===== config.mk =====
export PLATFORM = ihp-sg13g2
export DESIGN_NAME = if_fetch_unit
export DESIGN_NICKNAME = d
export VERILOG_FILES = /design/src/rtl/fetch_pkg.sv /design/src/rtl/fetch_hold_buf.sv /design/src/rtl/if_fetch_unit.sv
export SDC_FILE = /design/constraint.sdc
export NUM_CORES = 1
export LEC_CHECK = 0
export BUFFER_PORTS_ARGS = -buffer_cell sg13g2_buf_2
export CAP_MARGIN = 25
export CORE_ASPECT_RATIO = 1.1
export CORE_MARGIN = 25
export CORE_UTILIZATION = 40
export DETAILED_ROUTE_END_ITERATION = 10
export PLACE_DENSITY_LB_ADDON = 0.25
export SYNTH_ARGS = -nofsm -noshare
export SYNTH_HDL_FRONTEND = slang
export SYNTH_SLANG_ARGS = --single-unit

===== constraint.sdc =====
create_clock -name clk -period 1.4 [get_ports clk]
set_clock_uncertainty 0.15 [all_clocks]
set_input_delay 0.21 -clock clk [delete_from_list [all_inputs] [get_ports clk]]
set_output_delay 0.21 -clock clk [all_outputs]
set_load 0.02 [all_outputs]

===== src/rtl/fetch_pkg.sv =====
// ----------------------------------------------------------------------------
// fetch_pkg: shared types and constants for the instruction fetch stage.
// Rev 1.0
// ----------------------------------------------------------------------------
`default_nettype none

package fetch_pkg;

  typedef enum logic [2:0] {
    IDLE = 3'd0,
    REQ  = 3'd1,
    WAIT = 3'd2,
    HOLD = 3'd3,
    DROP = 3'd4
  } fetch_state_e;

  localparam logic [1:0]  BR_SEL_PC4 = 2'b00;
  localparam logic [31:0] NOP_INSTR  = 32'h0000_0013;

  typedef struct packed {
    logic [31:0] pc;
    logic [31:0] instr;
    logic        valid;
  } if_id_t;

endpackage

`default_nettype wire


===== src/rtl/fetch_hold_buf.sv =====
// ----------------------------------------------------------------------------
// fetch_hold_buf: one-entry PC/instruction buffer used while ID is stalled.
// Rev 1.0
// ----------------------------------------------------------------------------
`default_nettype none

module fetch_hold_buf #(
  parameter int ADDR_W = 32
) (
  input  logic              clk,
  input  logic              rst_n,
  input  logic              load,
  input  logic              clear,
  input  logic [ADDR_W-1:0] pc_in,
  input  logic [31:0]       instr_in,
  output logic              valid,
  output logic [ADDR_W-1:0] pc_out,
  output logic [31:0]       instr_out
);

  always_ff @(posedge clk or negedge rst_n) begin
    if (!rst_n) begin
      valid     <= 1'b0;
      pc_out    <= '0;
      instr_out <= '0;
    end else if (load) begin
      valid     <= 1'b1;
      pc_out    <= pc_in;
      instr_out <= instr_in;
    end else if (clear) begin
      valid     <= 1'b0;
    end
  end

endmodule

`default_nettype wire


===== src/rtl/if_fetch_unit.sv =====
// ----------------------------------------------------------------------------
// if_fetch_unit: PC, single-outstanding imem fetch FSM and IF/ID register.
// Optional counters under IF_FETCH_PERF_CNT_EN. Rev 1.0
// ----------------------------------------------------------------------------
`default_nettype none

module if_fetch_unit #(
  parameter int               ADDR_W    = 32,
  parameter logic [ADDR_W-1:0] RESET_PC = '0,
  parameter logic [31:0]      NOP_INSTR = fetch_pkg::NOP_INSTR
) (
  input  logic              clk,
  input  logic              rst_n,
  input  logic              pc_write,
  input  logic              instr_flush,
  input  logic              IF_ID_reg_write,
  input  logic [1:0]        branch_sel,
  input  logic [ADDR_W-1:0] branch_target,
  output logic              imem_req_valid,
  input  logic              imem_req_ready,
  output logic [ADDR_W-1:0] imem_req_addr,
  input  logic              imem_rsp_valid,
  input  logic [31:0]       imem_rsp_data,
  output logic [ADDR_W-1:0] ID_pc,
  output logic [31:0]       ID_instr,
  output logic              ID_valid,
`ifdef IF_FETCH_PERF_CNT_EN
  output logic [31:0]       perf_fetched,
  output logic [31:0]       perf_dropped,
  output logic [31:0]       perf_stall,
`endif
  output logic              fetch_busy
);

  import fetch_pkg::*;

  fetch_state_e      state, state_nxt;
  logic [ADDR_W-1:0] pc, pc_nxt, pc_inc, req_addr;
  logic              drop;
  if_id_t            if_id, if_id_nxt;

  logic              redirect, kill, have_instr, take, hold_load, hold_clear;
  logic              hold_valid;
  logic [ADDR_W-1:0] hold_pc;
  logic [31:0]       hold_instr;

  assign pc_inc     = pc + ADDR_W'(4);
  assign redirect   = pc_write && (branch_sel != BR_SEL_PC4);
  // A flush without redirect discards the instruction and refetches the same pc.
  assign kill       = redirect || (instr_flush && IF_ID_reg_write && pc_write);
  assign have_instr = ((state == WAIT) && imem_rsp_valid) || ((state == HOLD) && hold_valid);
  assign take       = have_instr && IF_ID_reg_write && pc_write && !kill;
  assign hold_load  = (state == WAIT) && imem_rsp_valid && !take && !kill;
  assign hold_clear = (state == HOLD) && (take || kill);

  fetch_hold_buf #(.ADDR_W(ADDR_W)) u_hold_buf (
    .clk       (clk),
    .rst_n     (rst_n),
    .load      (hold_load),
    .clear     (hold_clear),
    .pc_in     (pc),
    .instr_in  (imem_rsp_data),
    .valid     (hold_valid),
    .pc_out    (hold_pc),
    .instr_out (hold_instr)
  );

  always_comb begin
    state_nxt = state;
    unique case (state)
      IDLE: state_nxt = REQ;
      REQ:  if (imem_req_ready) state_nxt = (drop || redirect) ? DROP : WAIT;
      WAIT: begin
        if (imem_rsp_valid)  state_nxt = (take || kill) ? REQ : HOLD;
        else if (redirect)   state_nxt = DROP;
      end
      HOLD: if (take || kill) state_nxt = REQ;
      DROP: if (imem_rsp_valid) state_nxt = REQ;
      default: state_nxt = IDLE;
    endcase

    if (redirect)  pc_nxt = branch_target;
    else if (take) pc_nxt = pc_inc;
    else           pc_nxt = pc;

    if_id_nxt = if_id;
    if (!IF_ID_reg_write) begin
      if_id_nxt = if_id;
    end else if (instr_flush) begin
      if_id_nxt.instr = NOP_INSTR;
      if_id_nxt.valid = 1'b0;
    end else if (take) begin
      if_id_nxt.pc    = (state == HOLD) ? 32'(hold_pc) : 32'(pc);
      if_id_nxt.instr = (state == HOLD) ? hold_instr : imem_rsp_data;
      if_id_nxt.valid = 1'b1;
    end else begin
      if_id_nxt.instr = NOP_INSTR;
      if_id_nxt.valid = 1'b0;
    end
  end

  always_ff @(posedge clk or negedge rst_n) begin
    if (!rst_n) begin
      state    <= IDLE;
      pc       <= RESET_PC;
      req_addr <= RESET_PC;
      drop     <= 1'b0;
      if_id    <= '{pc: 32'(RESET_PC), instr: NOP_INSTR, valid: 1'b0};
    end else begin
      state <= state_nxt;
      pc    <= pc_nxt;
      if_id <= if_id_nxt;
      // The request address is captured on entry so it stays stable until accepted.
      if ((state_nxt == REQ) && (state != REQ)) req_addr <= pc_nxt;
      if (state == REQ) begin
        if (imem_req_ready) drop <= 1'b0;
        else if (redirect)  drop <= 1'b1;
      end
    end
  end

  assign imem_req_valid = (state == REQ);
  assign imem_req_addr  = req_addr;
  assign fetch_busy     = (state == REQ) || (state == WAIT) || (state == DROP);
  assign ID_pc          = if_id.pc[ADDR_W-1:0];
  assign ID_instr       = if_id.instr;
  assign ID_valid       = if_id.valid;

`ifdef IF_FETCH_PERF_CNT_EN
  logic rsp_discard;
  assign rsp_discard = (have_instr && kill) || ((state == DROP) && imem_rsp_valid);

  always_ff @(posedge clk or negedge rst_n) begin
    if (!rst_n) begin
      perf_fetched <= '0;
      perf_dropped <= '0;
      perf_stall   <= '0;
    end else begin
      if (take)             perf_fetched <= perf_fetched + 32'd1;
      if (rsp_discard)      perf_dropped <= perf_dropped + 32'd1;
      if (!IF_ID_reg_write) perf_stall   <= perf_stall + 32'd1;
    end
  end
`endif

endmodule

`default_nettype wire


### Word level (Yosys, flattened, before mapping)

Cells that the tools add are included.

* output and inout bits: 99
* register bits after elaboration: 198
* bits of input ports: 73
* word-level logic and storage cells: 62

* reduce and logical (&&, ||, !) cells: 26
* muxes and demuxes: 18
* bitwise logic cells: 1
* equal/unequal tests: 6
* add/sub/neg operators: 1

Operator list (number)
* 2-to-1 mux 32 bit: 4
* 2-to-1 mux 33 bit: 2
* adder 32 x 3 -> 32 bit (second input constant): 1
* 2-to-1 mux 3 bit: 6
* case mux 3 bit (5 select lines): 1
* logical AND 1 bit: 12
* equality test 3 x 1 -> 1 bit (second input constant): 2
* equality test 3 x 2 -> 1 bit (second input constant): 2
* logical OR 1 bit: 6
* nonzero test 2 bit: 3
* 2-to-1 mux 1 bit: 4
* equality test 3 bit (second input constant): 1
* logical NOT 3 bit: 1
* != test 3 x 1 -> 1 bit (second input constant): 1
* AND reduction 3 bit: 1
* logical NOT 1 bit: 2
* 2-to-1 mux 2 bit: 1
* AND reduction 2 bit: 1
* inverter 1 bit: 1

### Longest topological paths before layout

Gate-level depths: netlist of run 1.

* depth in word-level cells: 12
* depth in mapped cells: 11
* mapped depth without buffers: 6

### By module

Synthesis of run 1 repeated with hierarchy kept, for this count alone.

* cells, all modules: 860
* area, all modules: 16861.0 µm²

By module, submodules not included
* if_fetch_unit: area each 12192.6 µm², sequential area each 6515.5 µm², cells each 722, instances 1
* fetch_hold_buf: area each 4668.5 µm², sequential area each 3184.3 µm², cells each 138, instances 1

### Worst setup path before layout of run 1

OpenSTA, ideal clock, no wires.

* kind: reg2reg
* start: register state[0]
* end: register req_addr[20] (netlist: imem_req_addr[20])
* path buffers: 4
* path slack: -71 ps
* period minus slack after synthesis: 1471 ps
* setup time: 122 ps
* arrival time: 1199 ps
* cell stages (with the launch flop): 10
* required time: 1128 ps
* cells stage by stage: dfrbpq_1 -> buf_8 -> mux2_2 -> nand3_1 -> buf_4 -> a21oi_1 -> o21ai_1 -> buf_4 -> buf_2 -> mux2_1

* cells in the longest elaborated chain, start to end: 12
* elaborated cells between the ends (all ways): 24

RTL lines
* start, declared: RTL line if_fetch_unit.sv:37 `fetch_state_e state, state_nxt;`
* start signal, assigned: RTL line if_fetch_unit.sv:110 `state <= state_nxt;`
* equality test 3 x 2 -> 1 bit: RTL line if_fetch_unit.sv:51, if_fetch_unit.sv:70
* logical AND 1 bit: RTL line if_fetch_unit.sv:51 `assign have_instr = ((state == WAIT) && imem_rsp_valid) || ((state == HOLD) && hold_valid);`
* logical OR 1 bit: RTL line if_fetch_unit.sv:51
* logical AND 1 bit (3 in a row): RTL line if_fetch_unit.sv:52 `assign take = have_instr && IF_ID_reg_write && pc_write && !kill;`
* logical OR 1 bit: RTL line if_fetch_unit.sv:74, if_fetch_unit.sv:77
* 2-to-1 mux 2 bit: RTL line if_fetch_unit.sv:74 `if (imem_rsp_valid) state_nxt = (take || kill) ? REQ : HOLD;`
* 2-to-1 mux 3 bit: RTL line if_fetch_unit.sv:74
* case mux 3 bit (5 select lines): RTL line if_fetch_unit.sv:70 `unique case (state)`
* equality test 3 x 1 -> 1 bit: RTL line if_fetch_unit.sv:114 `if ((state_nxt == REQ) && (state != REQ)) req_addr <= pc_nxt;`
* logical AND 1 bit: RTL line if_fetch_unit.sv:114
* end signal, assigned: RTL line if_fetch_unit.sv:114
* end, declared: RTL line if_fetch_unit.sv:38 `logic [ADDR_W-1:0] pc, pc_nxt, pc_inc, req_addr;`

Several ways; a longest one is shown, not always the timed one.
A chain may end at the register's enable or synchronous reset.

### Worst setup path in the final report of run 1

* start: register state[1]
* end: register if_id, in the netlist ID_pc[29]

* cells in the longest elaborated chain, start to end: 7
* elaborated cells between the ends (all ways): 10

RTL lines
* equality test 3 x 2 -> 1 bit (on tied branches): RTL line if_fetch_unit.sv:51, if_fetch_unit.sv:93
* logical AND 1 bit: RTL line if_fetch_unit.sv:51
* logical OR 1 bit: RTL line if_fetch_unit.sv:51
* logical AND 1 bit (3 in a row): RTL line if_fetch_unit.sv:52
* AND reduction 3 bit (no line)
* end signal, assigned: RTL line if_fetch_unit.sv:108 `if_id <= '{pc: 32'(RESET_PC), instr: NOP_INSTR, valid: 1'b0};`
* end signal, assigned: RTL line if_fetch_unit.sv:112 `if_id <= if_id_nxt;`
* end, declared: RTL line if_fetch_unit.sv:40 `if_id_t if_id, if_id_nxt;`

Several ways; a longest one is shown, not always the timed one.

==> results of run 1 <==
## cell type report
| class | instances | share of cell area |
|---|---|---|
| Sequential cell | 198 | 0.394 |
| Clock inverter | 6 | 0.00132 |
| Timing Repair Buffer | 520 | 0.279 |
| Clock buffer | 49 | 0.0610 |
| Multi-Input combinational cell | 578 | 0.261 |
| Inverter | 16 | 0.00375 |
## metal layers
metal,GRT usage,routed length (um)
Metal2,0.191,21100
Metal4,0.00208,601
Metal3,0.126,17400
Metal5,0,0
## repair_timing
item                                    4_1_cts  5_1_grt
hold endpoints to repair                    122        0
setup buffers                                23       68
endpoints found under the setup margin      134      176
hold buffers                                 64        0
resized for setup                            67      112
pin swaps                                    38       97
## report_power, final
group	total, mW	internal, mW	switching, mW
clock network	5.16	3.41	1.75
logic	5.36	2.96	2.40
registers	10.4	9.89	0.547
## kinds of logic (layout without fill, tap and decap cells)
group,Yosys count,after routing,share of synthesized area
simple gates,276,276,0.147
xor+xnor,22,22,0.0190
flops,198,198,0.579
compound gates,183,183,0.101
buf+inv,89,591,0.0493
mux,97,97,0.105
## cell usage in the layout (no fill, tap or decap), types with 3 or more instances in the layout
| cell type | instances |
|---|---|
| nand2b_1 | 35 |
| a221oi_1 | 4 |
| o21ai_1 | 94 |
| xnor2_1 | 11 |
| xor2_1 | 11 |
| and2_1 | 66 |
| nor3_2 | 3 |
| buf_8 | 76 |
| inv_1 | 21 |
| nand2_1 | 66 |
| and3_1 | 6 |
| buf_2 | 211 |
| dlygate4sd3_1 | 64 |
| nand4_1 | 10 |
| a21oi_2 | 15 |
| dfrbpq_2 | 7 |
| buf_16 | 51 |
| nor4_1 | 3 |
| dfrbpq_1 | 191 |
| nor4_2 | 8 |
| mux2_1 | 96 |
| or2_1 | 6 |
| nand3_1 | 21 |
| a21oi_1 | 67 |
| buf_1 | 153 |
| nand2_2 | 10 |
| nor2_1 | 22 |
| nor3_1 | 4 |
| buf_4 | 14 |
## worst min-delay path, stage by stage
cell,delay (ns)
buf_2,0.06
nand2_1,0.06
o21ai_1,0.05
a221oi_1,0.05
buf_1,0.07
inv_1,0.03
## worst max path at each step
stage                                  endpoint  depth (start not counted)  slack [ns]            start
after floorplan           u_hold_buf.pc_out[27]                          9       -0.05         state[1]
after global placement        imem_req_addr[29]                         10       -0.29    branch_sel[0]
after detailed placement              ID_pc[24]                         11       -0.32  IF_ID_reg_write
after CTS                     imem_req_addr[27]                          8       -0.13           pc[18]
after global routing          imem_req_addr[27]                          7       -0.20           pc[20]
final                                 ID_pc[29]                         11       -0.13         state[1]
## sequential cells by signal, indices dropped and copies added (netlist names)
| register | flops |
|---|---|
| u_hold_buf.valid | 1 |
| state | 3 |
| pc | 32 |
| drop | 1 |
| u_hold_buf.pc_out | 32 |
| ID_pc | 32 |
| imem_req_addr | 32 |
| ID_valid | 1 |
| ID_instr | 32 |
| u_hold_buf.instr_out | 32 |
==> run summary, run 1 <==
I/O pin total: 172
worst hold path class: in2reg
RSZ-0062 raised after global routing: true
max-fanout violation count: 1
Placement Cell Area: 20,000 um^2
post-synthesis register bit count: 198
Mapped Nets: 938
Static Leak: 1270 nW
Antenna Diode Count: 0
final cell count without fillers: 1,367
Layout Utilization: 0.599
# DRC: 0
min cycle time layout: 1.53 ns
Reg-to-Reg Start: state[1]
Arr. time, crit path: 1.63 ns
Yosys cell types: 36
Seq/Total Area, Yosys: 0.579
worst-skew pair later-pin latency: 0.38 ns
row count: 56
Seq. cell area: 9710 um^2
Worst setup SP type: flip-flop
Worst Path Max Fanout: 7
Layout Nets: 1,436
Gate Count Post-Synth: 865
critical-path cell list: nor2b_2 -> and3_2 -> buf_8 -> buf_16 -> nand2_2 -> buf_8 -> buf_16 -> buf_16 -> buf_2 -> nand2_1 -> o21ai_1
fill count: 2,017
count leader, synth: dfrbpq_1
most used cell, CP: buf_16
RR Endpoint: ID_pc[29]
Yosys top cell area share: 0.579
synth warn: 1
Top Family by Delay on Critical Path: buffers and inverters
maximum root-to-sink buffer count: 3
max-cap violation count: 0
initial antenna violation count: 0
Layout area overhead: 47.1%
CTS buffer count: 49
Mean Syn Cell Area: 19.4 um^2
setup ws final: -0.133 ns
Fin. Hold Viols: 0
total track usage: 0.0781
CP max stage delay: 0.22 ns
Max rail drop VDD: 0.00978 V
failing checks: max-fanout violations, negative setup slack
starting density of the core: 0.407
Top FF cell, synth: dfrbpq_1
Tapcell Cnt: 0
Clock transition at path regs: 0.03 ns
total grt overflow: 0
core area: 41,200 um^2
routed wire length: 39.1 mm
die area: 64,900 um^2
largest net degree at the start of global routing: 17
Multi-input gate area: 6440 um^2
area leader, netlist: dfrbpq_1
slew of the pin with the lowest slew margin: 0.380 ns
mapped cell area: 16,800 um^2
Synth area leaders: dfrbpq_1 58%, mux2_1 10%, o21ai_1 5.1%, a21oi_1 4.4%, and2_1 3.6%
Fin Hold WS: 0.0543 ns
CTS root buf: buf_8
Routed Antenna Nets: 0
Worst Path Required: 1.50 ns
hold path start: branch_target[27]
Tot Pwr: 21.0 mW
flop2flop setup slack: -0.13 ns
DRT Pass-1 Iters: 4
DP HPWL: 29.0 mm
vias: 7,918
GP Congestion: 0.524
Buf/Inv on CP: 6
run status: finished, violations left
WHS Path Cells: 6
Critical-path top delay cell: and3_2
Final setup viols: 109
Pins Over Slew Limit: 0
post-route clock period utilization: 1.10
Slew headroom: 0.849
Setup TNS: -5.03 ns
most frequent cells after synthesis: 198 x dfrbpq_1, 96 x mux2_1, 94 x o21ai_1, 81 x a21oi_1, 76 x nand2_1
DIE HEIGHT: 265 um
f_max: 652 MHz
r2r worst-path depth: 11
share of cells above drive strength 1: 0.297
CP endpoint kind: flip-flop
dpl cells: 1,196
number of DRC markers in iteration 0: 370
WS Path Type: reg2reg
PwrDens: 850 nW/um^2
first-pass GRT wire length: 59.1 mm
fin area: 24,700 um^2
Port Buffers: 171
die width: 245 um
vias in the first global route: 8,392
Vias/cell: 5.79
Place WS: -0.320 ns
worst min-delay path endpoint: pc[27]
htree depth: 5
TritonCTS clock tree: done
clock sinks: 198
post-DR wirelength/cell: 28.6 um
No activity file was read; power rests on OpenSTA's default activity.
==> inputs of run 2 (changes only) <==
--- a/config.mk
+++ b/config.mk
@@ -7,11 +7,14 @@
 export LEC_CHECK = 0
 export BUFFER_PORTS_ARGS = -buffer_cell sg13g2_buf_2
 export CAP_MARGIN = 25
+export CELL_PAD_IN_SITES_DETAIL_PLACEMENT = 0
+export CELL_PAD_IN_SITES_GLOBAL_PLACEMENT = 2
 export CORE_ASPECT_RATIO = 1.1
 export CORE_MARGIN = 25
-export CORE_UTILIZATION = 40
+export CORE_UTILIZATION = 35
 export DETAILED_ROUTE_END_ITERATION = 10
 export PLACE_DENSITY_LB_ADDON = 0.25
 export SYNTH_ARGS = -nofsm -noshare
 export SYNTH_HDL_FRONTEND = slang
+export SYNTH_HIERARCHICAL = 1
 export SYNTH_SLANG_ARGS = --single-unit
==> run 2 against run 1 <==
Against the previous run: the flow still finishes with violations (max-fanout violations, negative setup slack); non-clock buffer count shrank 3; wire length grew 6.2%; first-iteration DRC count decreased by 13%; sequential cell count stayed put; utilization is 7.7 points lower; worst setup slack lost 0.062 ns; synthesized cell count down 0.58%; global-route usage is 0.42 points lower; cell count decreased by 0.37%; design area is 0.38% higher; hold slack lost 0.012 ns; power decreased by 0.91%.
==> run summary, run 2 <==
run status: finished, violations left
failing checks: max-fanout violations, negative setup slack
Fin. Hold Viols: 0
number of DRC markers in iteration 0: 322
starting density of the core: 0.356
die width: 259 um
die area: 72,600 um^2
length of routed Metal4 wiring: 607 um
Worst Path Max Fanout: 8
Metal2 wire length: 21.8 mm
Critical-path top delay cell: dfrbpq_2
Yosys top cell area share: 0.575
most frequent cells in the layout: 218 x buf_2, 196 x dfrbpq_1, 147 x buf_1
Routed Antenna Nets: 0
Setup TNS: -18.03 ns
post-DR wirelength/cell: 30.5 um
Placement Cell Area: 20,000 um^2
Synth area leaders: dfrbpq_1 58%, mux2_1 10%, o21ai_1 4.6%, a21oi_1 4.0%, and2_1 3.7%
Arr. time, crit path: 1.70 ns
vias: 7,812
Worst Path Required: 1.51 ns
WL Metal3: 19.2 mm
Antenna Diode Count: 0
Mean Syn Cell Area: 19.6 um^2
DRT Pass-1 Iters: 4
TritonCTS clock tree: done
Clock Power Share: 0.249
Slew headroom: 0.907
# DRC: 0
Pins Over Slew Limit: 0
initial antenna violation count: 0
P_sw: 4.54 mW
cell internal pwr: 16.2 mW
CP endpoint kind: flip-flop
RSZ-0062 raised after global routing: true
Tapcell Cnt: 0
critical-path cell list: mux2_1 -> nand3_1 -> buf_2 -> buf_8 -> a21oi_2 -> nor2_2 -> nand2_2 -> nor2_2 -> buf_8 -> buf_16 -> buf_16 -> mux2_2
total track usage: 0.0738
Seq/Total Area, Yosys: 0.575
Layout Utilization: 0.523
Mapped Nets: 933
synth warn: 4
area leader, netlist: dfrbpq_1
routed wire length: 41.5 mm
most frequent cells after synthesis: 198 x dfrbpq_1, 95 x mux2_1, 85 x o21ai_1, 75 x a21oi_1, 70 x nand2_1
Top FF cell, synth: dfrbpq_1
commonest non-fill, non-tap cell in the layout: buf_2
GP Congestion: 0.523
Static Leak: 1640 nW
setup ws final: -0.195 ns
Vias/cell: 5.74
CTS root buf: buf_8
max-fanout violation count: 1
mapped cell area: 16,900 um^2
slew of the pin with the lowest slew margin: 0.232 ns
CTS buffer count: 49
core area: 47,400 um^2
PwrDens: 839 nW/um^2
row count: 60
Max rail drop VDD: 0.0164 V
Yosys cell types: 35
I/O pin total: 172
post-synthesis register bit count: 198
f_max: 627 MHz
largest net degree at the start of global routing: 17
Buf/Inv on CP: 5
CP max stage delay: 0.19 ns
Reg power frac: 0.499
Place WS: -0.438 ns
total grt overflow: 0
combinational share of power: 0.252
Switching Fraction: 0.219
count leader, synth: dfrbpq_1
Top Family by Delay on Critical Path: buffers and inverters
Port Buffers: 171
maximum root-to-sink buffer count: 3
max-cap violation count: 0
share of cells above drive strength 1: 0.311
first-pass GRT wire length: 61.4 mm
Gate Count Post-Synth: 860
vias in the first global route: 8,436
post-route clock period utilization: 1.14
WS Path Type: reg2reg
Clock transition at path regs: 0.03 ns
DIE HEIGHT: 280 um
Worst setup SP type: flip-flop
Final setup viols: 151
htree depth: 5
min cycle time layout: 1.60 ns
Fin Hold WS: 0.0422 ns
DP HPWL: 31.6 mm
fin area: 24,700 um^2
worst-skew pair later-pin latency: 0.37 ns
clock sinks: 198
Layout area overhead: 46.8%
flop2flop setup slack: -0.20 ns
Layout Nets: 1,431
worst hold path class: in2reg
==> run 2: kinds of logic after synthesis <==
| logic type | count (synthesis) | share of synthesized area |
|---|---|---|
| DFF | 198 | 0.575 |
| AOI/OAI and AO/OA | 173 | 0.0960 |
| muxes | 100 | 0.108 |
| and+or+nand+nor | 277 | 0.146 |
| buffers and inverters | 88 | 0.0541 |
| xor gates and xnor gates | 24 | 0.0207 |
==> run 2: final cells by class <==
cell class | instances | area [um^2]
fillers | 2583 | 22600
multi-input cells | 574 | 6580
clock buffers | 49 | 1500
repair buffers | 517 | 6810
flip-flops and latches | 198 | 9700
clock inverters | 6 | 32.7
inverters | 18 | 111
==> run 2: worst register-to-register path, delay by kind of cell, from the launching register on <==
family	cells	stage delay (ns)
AND/OR/NAND/NOR	4	0.31
AO/OA/AOI/OAI	1	0.06
buffers and inverters	5	0.44
multiplexers	2	0.34
flip-flops	1	0.19
==> run 2: final timing paths <==
path                            startpoint                 endpoint  cells after the start
setup / recovery                  state[0]  u_hold_buf/instr_out[0]                     12
hold / removal             IF_ID_reg_write              ID_instr[0]                      3
setup reg to reg                  state[0]  u_hold_buf/instr_out[0]                     12
hold reg to reg                  ID_pc[17]                ID_pc[17]                      2
max in group asynchronous            rst_n             ID_instr[26]                      3
min in group asynchronous            rst_n        imem_req_addr[31]                      2
==> run 2: timing repair <==
item | CTS | global route
gates resized for setup | 83 | 123
pin swaps | 33 | 83
endpoints found under the setup margin | 186 | 191
endpoints found under the hold margin | 125 | 0
hold buffers | 65 | 0
setup buffers | 32 | 33
==> run 2: per-stage QoR <==
stage / instances / power [mW]
2_1_floorplan: 860 / 13.0
3_3_place_gp: 1188 / 14.7
3_5_place_dp: 1190 / 14.7
4_1_cts: 1339 / 20.5
5_1_grt: 1362 / 21.7
6_report: 1362 / 20.8
==> run 2: power groups by stage <==
stage	logic, mW	clock network [mW]	registers (mW)
global route	5.65	5.50	10.5
finish	5.23	5.17	10.4
global placement	4.28	0	10.4
detailed placement	4.31	0	10.4
CTS	4.84	5.25	10.4
floorplan	2.41	0	10.6
==> run 2: routing by layer <==
layer   up-vias  global-route usage  share of wire
Metal3       78               0.124           0.46
Metal4        2             0.00174          0.015
Metal1     4124                   -              -
Metal5        -                   0       0.000048
Metal2     3608               0.175           0.52
==> inputs of run 3 (changes only) <==
==> constraint.sdc (replaced) <==
create_clock -name clk -period 1.4 [get_ports clk]
set_clock_uncertainty 0.15 [all_clocks]
set_input_delay 0.21 -clock clk [delete_from_list [all_inputs] [get_ports clk]]
set_output_delay 0.21 -clock clk [all_outputs]
set_load 0.005 [all_outputs]
==> run 3 against run 2 <==
Against the previous run: the flow still finishes with violations (max-fanout violations, negative setup slack); sequential share of layout area hardly changed; global-route usage increased by 0.21 points; hold slack worse by 0.0041 ns; via count fell by 0.38%; largest cell class unchanged.
==> run summary, run 3 (synthesized netlist as in run 2, its figures left out) <==
worst-skew pair later-pin latency: 0.38 ns
max-fanout violation count: 1
Final setup viols: 160
core area: 47,400 um^2
fill count: 2,598
Arr. time, crit path: 1.72 ns
Top Family by Delay on Critical Path: simple AND/OR/NAND/NOR gates
dpl cells: 1,198
worst hold path class: in2reg
largest net degree at the start of global routing: 17
Buf/Inv on CP: 3
Port Buffers: 171
Clock transition at path regs: 0.03 ns
Max rail drop VDD: 0.00919 V
Worst setup SP type: flip-flop
Routed Antenna Nets: 0
DRT Pass-1 Iters: 4
Setup TNS: -15.63 ns
Antenna Diode Count: 0
post-route clock period utilization: 1.16
Worst Path Max Fanout: 6
row count: 60
PwrDens: 842 nW/um^2
DP HPWL: 31.8 mm
Fin Hold WS: 0.0381 ns
f_max: 617 MHz
commonest non-fill, non-tap cell in the layout: buf_2
WS Path Type: reg2reg
cell internal pwr: 16.5 mW
starting density of the core: 0.356
die area: 72,600 um^2
Clock Power Share: 0.250
htree depth: 5
vias: 7,782
Placement Cell Area: 20,000 um^2
Slew headroom: 0.901
min cycle time layout: 1.62 ns
Critical-path top delay cell: dfrbpq_1
CTS root buf: buf_8
first-pass GRT wire length: 63.2 mm
critical-path cell list: nand4_1 -> buf_2 -> or4_1 -> buf_8 -> buf_1 -> nor4_1 -> xnor2_1 -> a21oi_1 -> mux2_1
setup ws final: -0.221 ns
Vias/cell: 5.70
GP Congestion: 0.527
total grt overflow: 0
die width: 259 um
CTS buffer count: 49
number of DRC markers in iteration 0: 292
Pins Over Slew Limit: 0
Layout Nets: 1,435
Static Leak: 1640 nW
total track usage: 0.0759
Reg-to-Reg Start: pc[2]
Switching Fraction: 0.208
combinational share of power: 0.252
CP max stage delay: 0.18 ns
Fin. Hold Viols: 0
hold path start: IF_ID_reg_write
clock sinks: 198
slew of the pin with the lowest slew margin: 0.249 ns
TritonCTS clock tree: done
fin area: 24,700 um^2
RSZ-0062 raised after global routing: true
max-cap violation count: 0
DIE HEIGHT: 280 um
post-DR wirelength/cell: 30.9 um
share of cells above drive strength 1: 0.321
Place WS: -0.423 ns
Tapcell Cnt: 0
failing checks: max-fanout violations, negative setup slack
initial antenna violation count: 0
Worst Path Required: 1.50 ns
Layout area overhead: 46.6%
final cell count without fillers: 1,366
routed wire length: 42.2 mm
I/O pin total: 172
P_sw: 4.33 mW
CP endpoint kind: flip-flop
most frequent cells in the layout: 215 x buf_2, 196 x dfrbpq_1, 153 x buf_1
maximum root-to-sink buffer count: 3
run status: finished, violations left
Reg power frac: 0.498
# DRC: 0
crit path from: pc[2]
vias in the first global route: 8,646
-- run 3: cell types whose count changed in the layout (fill, tap and decap cells not counted), moves of 6 or more --
cell | before | now
a21oi_2 | 20 | 45
nand2_2 | 16 | 7
buf_1 | 147 | 153
buf_16 | 52 | 46
a21oi_1 | 55 | 30
nand2_1 | 55 | 64
-- run 3: area by class of cell --
cell class / count / area, um^2 / share of cell area
Clock inverter: 6 / 32.7 / 0.00132
Clock buffer: 49 / 1500 / 0.0608
Multi-Input combinational cell: 574 / 6680 / 0.270
Timing Repair Buffer: 521 / 6690 / 0.271
Sequential cell: 198 / 9700 / 0.393
Inverter: 18 / 111 / 0.00448
-- run 3: routing by layer --
metal	wire length, um	global-route usage	vias up
Metal5	0	0	-
Metal4	485	0.00192	0
Metal3	18900	0.125	65
Metal2	22800	0.183	3574
Metal1	-	-	4143
-- run 3: through the flow --
step                      total power, mW   util
after floorplan                      12.7      -
after global placement               14.4  0.423
after detailed placement             14.4  0.423
after CTS                            20.3  0.497
after global routing                 21.8  0.522
final                                20.8  0.522
-- run 3: timing repair --
| item | in CTS | in global routing |
|---|---|---|
| endpoints found under the hold margin | 125 | 0 |
| setup buffers | 38 | 21 |
| hold buffers | 66 | 0 |
| pin swaps | 19 | 60 |
| resized for setup | 73 | 137 |
| endpoints found under the setup margin | 188 | 196 |
-- run 3: final timing paths --
path	slack [ns]	depth (start not counted)	to
max	-0.22	9	imem_req_addr[21]
min	0.04	3	ID_instr[1]
max reg2reg	-0.22	9	imem_req_addr[21]
min reg2reg	0.13	2	ID_pc[27]
max in group asynchronous	0.37	5	ID_pc[29]
min in group asynchronous	0.34	3	imem_req_addr[11]
-- run 3: power groups by stage --
stage	Clock [mW]	Sequential, mW	Combinational [mW]
6_report	5.20	10.4	5.26
5_1_grt	5.53	10.5	5.71
4_1_cts	5.27	10.4	4.62
3_5_place_dp	0	10.4	4.00
3_3_place_gp	0	10.4	3.95
2_1_floorplan	0	10.3	2.38
-- run 3: worst register-to-register path: stages (launching register included) --
cell and delay, ns:
dfrbpq_1 0.18, nand4_1 0.16, buf_2 0.12, or4_1 0.18, buf_8 0.10, buf_1 0.08, nor4_1 0.17, xnor2_1 0.15
a21oi_1 0.10, mux2_1 0.12
